File: config.mk
export PLATFORM = asap7
export DESIGN_NAME = ttt_sweep_scheduler
export DESIGN_NICKNAME = d
export VERILOG_FILES = /design/src/rtl/ttt_sweep_scheduler_pkg.sv /design/src/rtl/ttt_sweep_scheduler_event_fifo.sv /design/src/rtl/ttt_sweep_scheduler.sv
export SDC_FILE = /design/constraint.sdc
export NUM_CORES = 1
export LEC_CHECK = 0
export BUFFER_PORTS_ARGS = -buffer_cell BUFx4_ASAP7_75t_R
export CAP_MARGIN = 15
export CORE_MARGIN = 1.5
export CORE_UTILIZATION = 55
export CORNER = TC
export DETAILED_ROUTE_END_ITERATION = 10
export GPL_TIMING_DRIVEN = 0
export PLACE_DENSITY = 0.86
export SLEW_MARGIN = 20
export SYNTH_ARGS = -nofsm -noshare
export SYNTH_HDL_FRONTEND = slang
export SYNTH_SLANG_ARGS = --single-unit
File: constraint.sdc
# times in ps, capacitances in fF
create_clock -name clock_fast -period 790 [get_ports clock_fast]
set_clock_uncertainty 20 [all_clocks]
set_input_delay 79 -clock clock_fast [delete_from_list [all_inputs] [get_ports clock_fast]]
set_output_delay 79 -clock clock_fast [all_outputs]
set_load 1 [all_outputs]
File: src/rtl/ttt_sweep_scheduler_pkg.sv
// ttt_pkg: shared types for the sweep scheduler and its event FIFO.
//   instr_t       - core instruction encoding (6-7 reserved)
//   sched_state_t - scheduler FSM state, also exported on dbg_state
//   event_t       - one FIFO entry: neuron id plus start/stop bits
//   is_prog_instr - true for the four host-programming instructions
package ttt_pkg;

  // Widest neuron id an event can carry; the top uses the low ID_W bits.
  localparam int EVT_ID_W = 8;

  typedef enum logic [2:0] {
    INSTR_NOP         = 3'd0,
    INSTR_TICK        = 3'd1,
    INSTR_PROG_THRESH = 3'd2,
    INSTR_PROG_DUR    = 3'd3,
    INSTR_PROG_GOOD   = 3'd4,
    INSTR_PROG_BAD    = 3'd5
  } instr_t;

  typedef enum logic [1:0] {
    ST_IDLE  = 2'd0,
    ST_SWEEP = 2'd1,
    ST_DRAIN = 2'd2,
    ST_PROG  = 2'd3
  } sched_state_t;

  typedef struct packed {
    logic [EVT_ID_W-1:0] id;
    logic [1:0]          kind;
  } event_t;

  function automatic logic is_prog_instr(input logic [2:0] instr);
    return (instr >= INSTR_PROG_THRESH) && (instr <= INSTR_PROG_BAD);
  endfunction

endpackage

File: src/rtl/ttt_sweep_scheduler_event_fifo.sv
// ttt_event_fifo: synchronous FIFO of event_t built as a shift register so
// the head entry is always a flop (entry 0) and stays stable while stalled.
//   i_clk, i_rst_n  clock, asynchronous active-low reset
//   i_push, i_data  write one event (ignored when full and not popping)
//   o_valid         FIFO non-empty
//   i_ready         pop the head when o_valid && i_ready
//   o_head          head event
//   o_count         number of stored events (0..DEPTH)
module ttt_event_fifo
  import ttt_pkg::*;
#(
  parameter int  DEPTH = 4,
  localparam int AW    = $clog2(DEPTH),
  localparam int CW    = AW + 1
) (
  input  logic          i_clk,
  input  logic          i_rst_n,
  input  logic          i_push,
  input  event_t        i_data,
  output logic          o_valid,
  input  logic          i_ready,
  output event_t        o_head,
  output logic [CW-1:0] o_count
);

  event_t          r_mem [DEPTH];
  logic [CW-1:0]   r_count;
  logic            w_pop;
  logic            w_full;
  logic            w_push;
  logic [AW-1:0]   w_wr_idx;

  assign w_pop  = (r_count != '0) && i_ready;
  assign w_full = (r_count == CW'(DEPTH));
  assign w_push = i_push && (!w_full || w_pop);
  // When popping in the same cycle every entry moves down one, so the new
  // entry lands one slot lower. Modulo arithmetic covers the full case.
  assign w_wr_idx = w_pop ? (r_count[AW-1:0] - 1'b1) : r_count[AW-1:0];

  always_ff @(posedge i_clk or negedge i_rst_n) begin
    if (!i_rst_n) begin
      r_count <= '0;
      for (int i = 0; i < DEPTH; i++) r_mem[i] <= '0;
    end else begin
      if (w_pop) begin
        for (int i = 0; i < DEPTH - 1; i++) r_mem[i] <= r_mem[i+1];
      end
      if (w_push) r_mem[w_wr_idx] <= i_data;
      case ({w_push, w_pop})
        2'b10:   r_count <= r_count + 1'b1;
        2'b01:   r_count <= r_count - 1'b1;
        default: r_count <= r_count;
      endcase
    end
  end

  assign o_valid = (r_count != '0);
  assign o_head  = r_mem[0];
  assign o_count = r_count;

endmodule

File: src/rtl/ttt_sweep_scheduler.sv
// ttt_sweep_scheduler: time-multiplexes the shared core over all neurons.
// A tick starts a sweep issuing INSTR_TICK for ids 0..N-1; non-zero core
// results are queued as events. In IDLE, host writes are forwarded to the core.
//   clock_fast, reset                  clock, async active-low reset
//   tick                               start-sweep strobe (overrun if busy)
//   prog_valid/prog_ready              host write handshake; a transfer
//                                      happens on a rising edge where both
//                                      are 1; the host holds its fields until
//   prog_instr/prog_id/prog_word       write contents
//   prog_err                           rejected write pulse
//   core_neuron_id/instruction/prog_data  registered drive to the core
//   core_startstop                     core result (bit0 start, bit1 stop)
//   evt_valid/evt_ready/evt_id/evt_kind   event stream out
//   busy, sweep_done, overrun          status
//   dbg_state                          current FSM state
module ttt_sweep_scheduler
  import ttt_pkg::*;
#(
  parameter int  NUM_PROCESSORS = 10,
  parameter int  PROG_WIDTH     = 8,
  parameter int  CORE_LATENCY   = 1,
  parameter int  EVT_DEPTH      = 4,
  localparam int ID_W           = (NUM_PROCESSORS > 1) ? $clog2(NUM_PROCESSORS) : 1,
  localparam int CNT_W          = $clog2(EVT_DEPTH) + 1
) (
  input  logic                  clock_fast,
  input  logic                  reset,
  input  logic                  tick,
  input  logic                  prog_valid,
  output logic                  prog_ready,
  input  logic [2:0]            prog_instr,
  input  logic [ID_W-1:0]       prog_id,
  input  logic [PROG_WIDTH-1:0] prog_word,
  output logic                  prog_err,
  output logic [ID_W-1:0]       core_neuron_id,
  output logic [2:0]            core_instruction,
  output logic [PROG_WIDTH-1:0] core_prog_data,
  input  logic [1:0]            core_startstop,
  output logic                  evt_valid,
  input  logic                  evt_ready,
  output logic [ID_W-1:0]       evt_id,
  output logic [1:0]            evt_kind,
  output logic                  busy,
  output logic                  sweep_done,
  output logic                  overrun,
  output sched_state_t          dbg_state
);

  localparam logic [ID_W-1:0] LAST_ID = ID_W'(NUM_PROCESSORS - 1);
  localparam logic [ID_W:0]   NUM_IDS = (ID_W + 1)'(NUM_PROCESSORS);

  sched_state_t            r_state;
  logic [ID_W-1:0]         r_k;
  logic [CORE_LATENCY-1:0] r_pipe_v;
  logic [ID_W-1:0]         r_pipe_id [CORE_LATENCY];
  logic                    r_prog_err;
  logic                    r_sweep_done;
  logic                    r_overrun;

  logic                    w_issue;
  logic                    w_prog_fire;
  logic                    w_prog_ok;
  logic                    w_drained;
  logic                    w_push;
  logic [CORE_LATENCY-1:0] w_pipe_shift;
  logic [CNT_W-1:0]        w_fifo_count;
  int                      w_free;
  event_t                  w_push_evt;
  event_t                  w_head;

  // Free slots exclude results still travelling down the pipeline, and a
  // sweep only issues with more than CORE_LATENCY of them left, so a push
  // can never meet a full FIFO.
  always_comb begin
    w_free  = EVT_DEPTH - int'(w_fifo_count) - $countones(r_pipe_v);
    w_issue = (r_state == ST_SWEEP) && (w_free > CORE_LATENCY);
  end

  assign prog_ready  = (r_state == ST_IDLE) && !tick;
  assign w_prog_fire = prog_valid && prog_ready;
  assign w_prog_ok   = ({1'b0, prog_id} < NUM_IDS) && is_prog_instr(prog_instr);

  // CORE_LATENCY counts from the edge that presents an id to the core; the
  // last pipeline stage lines up with that id's core_startstop.
  assign w_push     = r_pipe_v[CORE_LATENCY-1] && (core_startstop != 2'b00);
  assign w_push_evt = '{id: EVT_ID_W'(r_pipe_id[CORE_LATENCY-1]), kind: core_startstop};

  // Drained once nothing is left in the pipeline after this edge (the last
  // stage is consumed by the push this cycle).
  assign w_pipe_shift = r_pipe_v << 1;
  assign w_drained    = (w_pipe_shift == '0);

  always_ff @(posedge clock_fast or negedge reset) begin
    if (!reset) begin
      r_pipe_v <= '0;
      for (int i = 0; i < CORE_LATENCY; i++) r_pipe_id[i] <= '0;
    end else begin
      r_pipe_v[0]  <= w_issue;
      r_pipe_id[0] <= r_k;
      for (int i = 1; i < CORE_LATENCY; i++) begin
        r_pipe_v[i]  <= r_pipe_v[i-1];
        r_pipe_id[i] <= r_pipe_id[i-1];
      end
    end
  end

  always_ff @(posedge clock_fast or negedge reset) begin
    if (!reset) begin
      r_state          <= ST_IDLE;
      r_k              <= '0;
      core_neuron_id   <= '0;
      core_instruction <= INSTR_NOP;
      core_prog_data   <= '0;
      r_prog_err       <= 1'b0;
      r_sweep_done     <= 1'b0;
      r_overrun        <= 1'b0;
    end else begin
      core_instruction <= INSTR_NOP;
      r_prog_err       <= 1'b0;
      r_sweep_done     <= 1'b0;
      if (tick && (r_state != ST_IDLE)) r_overrun <= 1'b1;
      case (r_state)
        ST_IDLE: begin
          if (tick) begin
            r_state <= ST_SWEEP;
            r_k     <= '0;
          end else if (w_prog_fire) begin
            r_state          <= ST_PROG;
            core_neuron_id   <= prog_id;
            core_prog_data   <= prog_word;
            core_instruction <= w_prog_ok ? prog_instr : INSTR_NOP;
            r_prog_err       <= !w_prog_ok;
          end
        end
        ST_SWEEP: begin
          if (w_issue) begin
            core_neuron_id   <= r_k;
            core_instruction <= INSTR_TICK;
            if (r_k == LAST_ID) r_state <= ST_DRAIN;
            else                r_k     <= r_k + 1'b1;
          end
        end
        ST_DRAIN: begin
          if (w_drained) begin
            r_state      <= ST_IDLE;
            r_sweep_done <= 1'b1;
          end
        end
        default: r_state <= ST_IDLE;
      endcase
    end
  end

  ttt_event_fifo #(.DEPTH(EVT_DEPTH)) u_fifo (
    .i_clk   (clock_fast),
    .i_rst_n (reset),
    .i_push  (w_push),
    .i_data  (w_push_evt),
    .o_valid (evt_valid),
    .i_ready (evt_ready),
    .o_head  (w_head),
    .o_count (w_fifo_count)
  );

  generate
    if (ID_W < EVT_ID_W) begin : g_id_hi
      logic w_unused_id_hi;
      assign w_unused_id_hi = ^w_head.id[EVT_ID_W-1:ID_W];
    end
  endgenerate

  assign evt_id     = w_head.id[ID_W-1:0];
  assign evt_kind   = w_head.kind;
  assign busy       = (r_state != ST_IDLE);
  assign sweep_done = r_sweep_done;
  assign overrun    = r_overrun;
  assign prog_err   = r_prog_err;
  assign dbg_state  = r_state;

endmodule
==> results of run 1 <==
==> placed cells by master (no fill, tap or decap), types with 3 or more instances in the layout <==
master / count
AND4x1_ASAP7_75t_R: 9
OR2x2_ASAP7_75t_R: 5
INVx1_ASAP7_75t_R: 36
NOR2x1_ASAP7_75t_R: 14
OA211x2_ASAP7_75t_R: 4
INVx2_ASAP7_75t_R: 4
OAI21x1_ASAP7_75t_R: 7
NAND2x1_ASAP7_75t_R: 4
AO21x1_ASAP7_75t_R: 36
XNOR2x2_ASAP7_75t_R: 3
DFFASRHQNx1_ASAP7_75t_R: 56
BUFx3_ASAP7_75t_R: 6
OR3x1_ASAP7_75t_R: 12
BUFx2_ASAP7_75t_R: 25
BUFx4_ASAP7_75t_R: 50
AND2x2_ASAP7_75t_R: 14
AND3x1_ASAP7_75t_R: 23
AOI21x1_ASAP7_75t_R: 20
TIEHIx1_ASAP7_75t_R: 56
AO211x2_ASAP7_75t_R: 7
OA21x2_ASAP7_75t_R: 20
==> path summary, 6_finish.rpt <==
path,startpoint,endpoint,slack (ps),depth (start not counted)
setup / recovery,u_fifo.o_count[0],evt_valid,400,4
hold / removal,reset,u_fifo.o_head[0],10,1
setup reg to reg,u_fifo.o_count[0],u_fifo.r_mem[1],480,5
hold reg to reg,r_k[3],r_pipe_id[3],43,1
max in group asynchronous,reset,u_fifo.r_mem[5],697,1
min in group clock_fast,prog_instr[1],core_instruction[1],15,2
==> metrics by stage <==
| step | utilization | hold WS (ps) | setup slack, ps |
|---|---|---|---|
| 6_report | 0.690 | 9.88 | 400 |
| 5_1_grt | 0.690 | 8.55 | 390 |
| 4_1_cts | 0.690 | 12.8 | 401 |
| 3_5_place_dp | 0.681 | 44.0 | 475 |
| 3_3_place_gp | 0.681 | 42.9 | 475 |
| 2_1_floorplan | - | 37.8 | 512 |
==> registers in the layout, indices dropped and copies added, names as in the netlist <==
signal	count
u_fifo.r_mem	18
sweep_done	1
core_instruction	3
core_neuron_id	4
u_fifo.o_count	3
r_pipe_id	4
u_fifo.o_head	6
prog_err	1
core_prog_data	8
r_pipe_v	1
r_k	4
dbg_state	2
overrun	1
==> worst max-delay path: stages (launching register included) <==
cell                     delay (ps)
DFFASRHQNx1_ASAP7_75t_R          91
NAND3x1_ASAP7_75t_R              34
BUFx3_ASAP7_75t_R                33
BUFx2_ASAP7_75t_R                36
BUFx4_ASAP7_75t_R                32
==> logic make-up (layout without fill, tap and decap cells) <==
logic type | count (synthesis) | in the layout | share of synthesized area
buffers and inverters | 68 | 126 | 0.0879
AOI/OAI and AO/OA | 101 | 101 | 0.253
other | 1 | 56 | 0.000951
DFF | 56 | 56 | 0.462
and+or+nand+nor | 90 | 90 | 0.186
xor gates and xnor gates | 3 | 3 | 0.0105
==> Yosys cell counts <==
master and count:
DFFASRHQNx1_ASAP7_75t_R 56, AND3x1_ASAP7_75t_R 23, NAND3x1_ASAP7_75t_R 2, NOR3x1_ASAP7_75t_R 1, OAI21x1_ASAP7_75t_R 7, OR5x1_ASAP7_75t_R 1, BUFx3_ASAP7_75t_R 6, BUFx2_ASAP7_75t_R 20
AO21x1_ASAP7_75t_R 36, OA211x2_ASAP7_75t_R 4, AOI21x1_ASAP7_75t_R 20, AO221x1_ASAP7_75t_R 1, NAND2x1_ASAP7_75t_R 4, OA21x2_ASAP7_75t_R 20, AND2x2_ASAP7_75t_R 14, BUFx6f_ASAP7_75t_R 1
AND5x2_ASAP7_75t_R 1, NOR2x1_ASAP7_75t_R 14, AO32x1_ASAP7_75t_R 2, OR3x1_ASAP7_75t_R 12, OR2x2_ASAP7_75t_R 5, AO211x2_ASAP7_75t_R 7, AO31x2_ASAP7_75t_R 1, TIEHIx1_ASAP7_75t_R 1
INVx5_ASAP7_75t_R 1, OR4x1_ASAP7_75t_R 2, INVx1_ASAP7_75t_R 36, AOI22x1_ASAP7_75t_R 1, INVx2_ASAP7_75t_R 4, XNOR2x2_ASAP7_75t_R 3, AND5x1_ASAP7_75t_R 1, OA31x2_ASAP7_75t_R 2
AND4x1_ASAP7_75t_R 9, OR4x2_ASAP7_75t_R 1
==> power groups by stage <==
stage               sequential [mW]  clock [mW]  combinational (mW)
floorplan                     0.160           0               0.187
global placement              0.164           0               0.239
detailed placement            0.165           0               0.242
CTS                           0.162      0.0386               0.243
global route                  0.164      0.0408               0.254
finish                        0.161      0.0382               0.242
==> per-layer routing <==
metal / vias to the layer above / part of all wire
M1: 1248 / -
M5: 0 / 0.026
M3: 198 / 0.53
M2: 1754 / 0.33
M6: 0 / 0
M7: - / 0
M4: 28 / 0.12
==> area by class of cell <==
cell class / instances / area (µm²)
buffer: 27 / 2.13
sequential: 56 / 21.2
fill: 433 / 25.2
tie: 56 / 2.45
tap: 66 / 1.92
clock buffer: 5 / 0.365
multi-input combinational: 194 / 20.7
timing repair buffer: 50 / 5.10
clock inverter: 3 / 0.321
inverter: 41 / 1.91
==> run summary, run 1 <==
The run finished with clean final reports. The H-tree was split into 2 levels. Count of final hold-check violations: 0. The largest driver fanout on the critical path came out at 10. The total length of routed M4 wires is 102 µm, and the final weighted congestion in routability-driven placement is 0.564. The logs give 33 for the number of placement rows and 39.7 nW for the leakage power. Setup repair after global routing left no endpoint under its margin. In this run the power spent charging and discharging nets is 0.172 mW.

Top cell type by total area after synthesis: DFFASRHQNx1_ASAP7_75t_R. The tools report the post-cts repair resize count as 0. The run gives 62 ps as the source-to-sink clock delay at the later pin of the worst-skew pair. M4 layer usage reported by global route: 0.0324. The run gives 0.156 as the M3 track demand over resource. The initial core utilization was 0.565. The worst path needs 390 ps of the cycle, external delays included. The logs give 453 for the final-stage net count and 283 µm for the total routed wire length on the M2 layer. In this run the cell area of the synthesized design comes to 46.0 µm². Compared with the post-synthesis result, the final layout area differs by 22.0%. Post-route fraction of the period consumed by the critical path: 0.494. The run gives 3028 as the number of global-route vias before repair. The remaining number of nets flagged by the antenna check after routing is 0, and the clock sink count is 56. Final routed wirelength across all metal layers: 868 µm. The run gives 0 as the DRC violations left. Summed over all nets, wire length on M3 after detailed routing comes to 458 µm. After detailed placement, the total cell area comes to 55.4 µm².

Across the run, the number of max-cap violations was 0. The proportion of power drawn by flip-flops and latches was 0.365. The logs give 0.0717 for the global-route total usage across every layer and 0 for the number of setup violations in the final report.

Remaining max-slew budget at the tightest pin: 0.574. The register bit count reported by yosys is 56, and the fraction of final layout cells sized beyond drive strength 1 is 0.343. For the pin with the worst max-slew slack, the measured transition is 136 ps.

The clock edge transition at the registers on the reported setup and hold paths was 54 ps; the cell-internal power was 0.270 mW. The post-synthesis cell type count was 34; the share of the synthesized area in the top cell type was 0.462. The detailed-placement wirelength estimate was 667 µm. The fraction of power consumed by the clock network is 0.086, and the number of port buffers is 50. The global routing stage identified its most utilized layer as M3. By area the synthesized netlist is led by DFFASRHQNx1_ASAP7_75t_R (46%), AO21x1_ASAP7_75t_R (6.9%), AOI21x1_ASAP7_75t_R (5.1%). The ratio of total power to cell area is 7880 nW/µm², and the count of routing violations after the opening detailed-route iteration is 128. The kind of path behind the tightest hold check is in2async. The hold-fix buffer count after cts was 0; the required time reported for the critical path endpoint was 691 ps. The worst setup path is launched from a flop. The floorplan step defined a die boundary enclosing 147 µm². Across the VDD grid, the largest voltage drop is 2090 µV. For this design the top-level I/O count stands at 51. The design draws 0.442 mW. The run gives 1430 µm as the wire length of the first global-routing pass. The gate count of the mapped netlist was 319; the fraction of power consumed by combinational cells was 0.548. The finished layout holds 498 standard cells, fillers aside.

The number of antenna diodes in the final layout is 0. The post-route setup TNS was 0 ps. The routed wirelength normalized by instance count was 1.74 µm; the number of warnings issued by yosys was 1. The floorplan step set the die width to 12.1 µm. For this run the aggregate overflow at the end of global routing stands at 0. The average cell area after synthesis came out at 0.144 µm².

The longest clock path from root to sink contains 2 buffers. The worst setup path is of the reg2out kind. For this block, the via count after detailed routing is 3228.

The tools report the kind of end point of the critical path as an output pin. TritonCTS built the clock tree. TritonCTS created 5 clock buffers.

The number of max-slew violations in the final report came out at 0. Once placement completed, the tool counted placed cells totaling 490. Global-route track usage on M2: 0.144. The switching share of power is 0.389.

From bottom edge to top edge, the die measures 12.1 µm. The upper clock frequency limit was 2.56 GHz. In this run the post-CTS setup repair buffer count came out at 0.

The sequential-to-total area share from yosys stat is 0.462, and the finished layout cell area is 56.1 µm². The data arrival time of the critical path is 291 ps. Entering global routing, the biggest net connects 57 pins. Dividing the detail-routed via count by the number of cells gives 6.48.

The root buffer selected by CTS was BUFx2_ASAP7_75t_R. The region available for standard cell placement spans 81.3 µm². The first detailed-routing pass ran for 4 iterations.
Power figures use the tool's default switching activity.
==> run 2, diff against run 1 <==
--- a/config.mk
+++ b/config.mk
@@ -8,7 +8,7 @@
 export BUFFER_PORTS_ARGS = -buffer_cell BUFx4_ASAP7_75t_R
 export CAP_MARGIN = 15
 export CORE_MARGIN = 1.5
-export CORE_UTILIZATION = 55
+export CORE_UTILIZATION = 52
 export CORNER = TC
 export DETAILED_ROUTE_END_ITERATION = 10
 export GPL_TIMING_DRIVEN = 0
==> constraint.sdc (replaced) <==
# times in ps, capacitances in fF
create_clock -name clock_fast -period 340 [get_ports clock_fast]
set_clock_uncertainty 20 [all_clocks]
set_input_delay 34 -clock clock_fast [delete_from_list [all_inputs] [get_ports clock_fast]]
set_output_delay 34 -clock clock_fast [all_outputs]
set_load 1 [all_outputs]
==> run 2 against run 1 <==
Global-route usage up 0.31 points; routed wire length grew 7.5%; critical path depth unchanged; non-clock buffer count up 37; register-to-register slack lost 440 ps; design area up 6.2%; hold slack got worse by 6.6 ps; die area is 4.3% higher; sequential power rose by 130%; power is 140% higher; sequential cell count unchanged; via count is 6.9% higher.
==> run summary, run 2 (synthesis gave the netlist of run 1 again) <==
The run finished with clean final reports. The logs give 51 for the I/O pin count and 0 for the post-cts repair resize count. The kind of path behind the tightest hold check was in2reg.

The most frequent standard cell in the layout excluding fill and tap cells is BUFx2_ASAP7_75t_R. The tools report the initial core utilization as 0.536. The signal on the critical path passes through BUFx3 > NAND3x1 > BUFx3 > BUFx4. For the sequential standard cell area, the log shows 21.2 µm².

The count of TritonRoute iterations in the first routing pass is 4, and the detailed-placement wirelength estimate is 682 µm. The logs give 0.578 for the final weighted congestion in routability-driven placement and 2 for the maximum level of the CTS H-tree. For the global-route total usage across every layer, the log shows 0.0748.

The remaining global-route overflow came out at 0. The die height is 12.4 µm, and the number of buffer and inverter instances along the worst setup path is 3. The run gives 0 as the number of max-slew violations in the final report. The largest driver fanout on the critical path was 19; the fraction of final layout cells sized beyond drive strength 1 was 0.394. The logs give 5540 µV for the peak ir drop on the vdd network and 1530 µm for the wire length of the first global-routing pass. The number of port buffers was 50; the clock edge transition at the registers on the reported setup and hold paths was 55 ps.

The register with the most flip-flops in the layout has 18 of them. In this run the static leakage power is 43.3 nW. The run gives 0 ps as the post-route setup TNS. The required time reported for the critical path endpoint is 286 ps.

The run gives 5 as the TritonCTS buffer count. Master of the slowest instance on the critical path: DFFASRHQNx1_ASAP7_75t_R. Entering global routing, the biggest net connects 57 pins. In the layout the commonest cells are BUFx2_ASAP7_75t_R (59), DFFASRHQNx1_ASAP7_75t_R (56), TIEHIx1_ASAP7_75t_R (56). Summing over every cut layer, the via total after detailed routing is 3451. TritonCTS built the clock tree. The final layout contains routed wiring with a total length of 933 µm. The logs give 3.22 GHz for the upper clock frequency limit and 3224 for the number of global-route vias before repair. Type of element launching the critical path: a flop. The count of routing violations after the opening detailed-route iteration was 77.

The kind of end point of the critical path was an output pin. By instance count, the cell type seen most on the critical path is BUFx3_ASAP7_75t_R. For the remaining max-slew budget at the tightest pin, the log shows 0.748. After detailed routing, the average wire length per cell comes to 1.74 µm. The clock reaches the later pin of the worst-skew pair after 62 ps. The tool flagged a number of max-cap violations equal to 0. The logs give 490 for the final-stage net count and 256 ps for the data arrival time of the critical path. For the pin with the worst max-slew slack, the measured transition is 80.6 ps. The via density per instance was 6.43. 0 antenna diodes ended up in the layout. The core area was 85.8 µm². The kind of cell with the highest combined delay along the critical path is buffers and inverters.

The tree built by TritonCTS fans out to 56 sinks. On the final layout, the worst hold slack is 3.25 ps. For the combined area of the multi-input logic cells, the log shows 20.7 µm². The initialized floorplan defines 34 standard-cell rows. From left edge to right edge, the die measures 12.4 µm.

The count of final hold-check violations was 0. The root buffer selected by CTS was BUFx2_ASAP7_75t_R. The area growth from synthesis to layout came out at 29.5%. The floorplan step defined a die boundary enclosing 154 µm².

Setup violations remaining at the end of the flow were counted as 0. The largest single stage delay on the critical path is 65 ps. Setup repair after global routing left no endpoint under its margin.

The critical path in this run is classified as reg2out. The post-route fraction of the period consumed by the critical path was 0.913. Counting along the longest clock path gives a buffer depth of 2. Ratio of total power to cell area: 17600 nW/µm². Largest register by flop count: u_fifo.r_mem.

After detailed routing, the number of remaining DRC violations is 0. Counting the fill cells in the layout gives 416. Once detail routing completed, the nets flagged for antenna violations numbered 0. Subtracting the final worst setup slack from the clock period gives 310 ps.
## run 2: cell count changes in the layout (fill, tap and decap cells not counted), sizes merged
cell / previous run / this run
INV: 44 / 42
BUF: 82 / 120
CKINVDC: 0 / 1
## run 2: worst paths after layout
check	startpoint	endpoint	slack, ps	cells after the start
max reg2reg	u_fifo.o_count[0]	u_fifo.r_mem[0]	36	6
max in group asynchronous	reset	core_neuron_id[0]	198	6
min	prog_word[6]	core_prog_data[6]	3	4
min in group asynchronous	reset	u_fifo.o_head[2]	3	4
min reg2reg	r_k[3]	r_pipe_id[3]	42	1
max	u_fifo.o_count[2]	evt_valid	30	4
## run 2: what timing repair did
item	CTS	global route
hold buffers	29	6
setup endpoints to repair	1	1
hold endpoints to repair	82	21
setup buffers	1	0
## run 2: through the flow
| stage | instance area, µm² | utilization | cells | setup slack [ps] | power (mW) |
|---|---|---|---|---|---|
| detailed placement | 55.5 | 0.647 | 492 | 46.1 | 0.946 |
| CTS | 58.7 | 0.684 | 530 | 5.34 | 1.05 |
| finish | 59.5 | 0.694 | 537 | 29.7 | 1.05 |
| floorplan | 48.4 | - | 374 | 62.4 | 0.807 |
| global placement | 55.5 | 0.647 | 492 | 46.0 | 0.936 |
| global route | 59.5 | 0.694 | 537 | 19.6 | 1.09 |
## run 2: area by class of cell
type / count / share of cell area
Tie cell: 56 / 0.0411
Clock buffer: 6 / 0.00955
Sequential cell: 56 / 0.357
Timing Repair Buffer: 88 / 0.139
Multi-Input combinational cell: 194 / 0.347
Buffer: 26 / 0.0345
Tap cell: 68 / 0.0333
Inverter: 41 / 0.0321
Clock inverter: 2 / 0.00710
## run 2: tightest hold or removal path, cell delays in order
cell and delay, ps:
BUFx2_ASAP7_75t_R 15, BUFx4_ASAP7_75t_R 24, OR2x2_ASAP7_75t_R 22, OA21x2_ASAP7_75t_R 16
## run 2: power breakdown
part / switching, mW / internal (mW) / total (mW)
Clock: 0.0654 / 0.0317 / 0.0971
Sequential: 0.0584 / 0.315 / 0.373
Combinational: 0.278 / 0.299 / 0.576
Total: 0.401 / 0.645 / 1.05
## run 2: metal layers
metal / vias up / global-route usage / wire length [µm]
M1: 1322 / - / -
M2: 1886 / 0.149 / 296
M3: 222 / 0.165 / 498
M4: 21 / 0.0359 / 120
M5: 0 / 0.0124 / 18
M6: 0 / 0 / 0
M7: - / 0 / 0
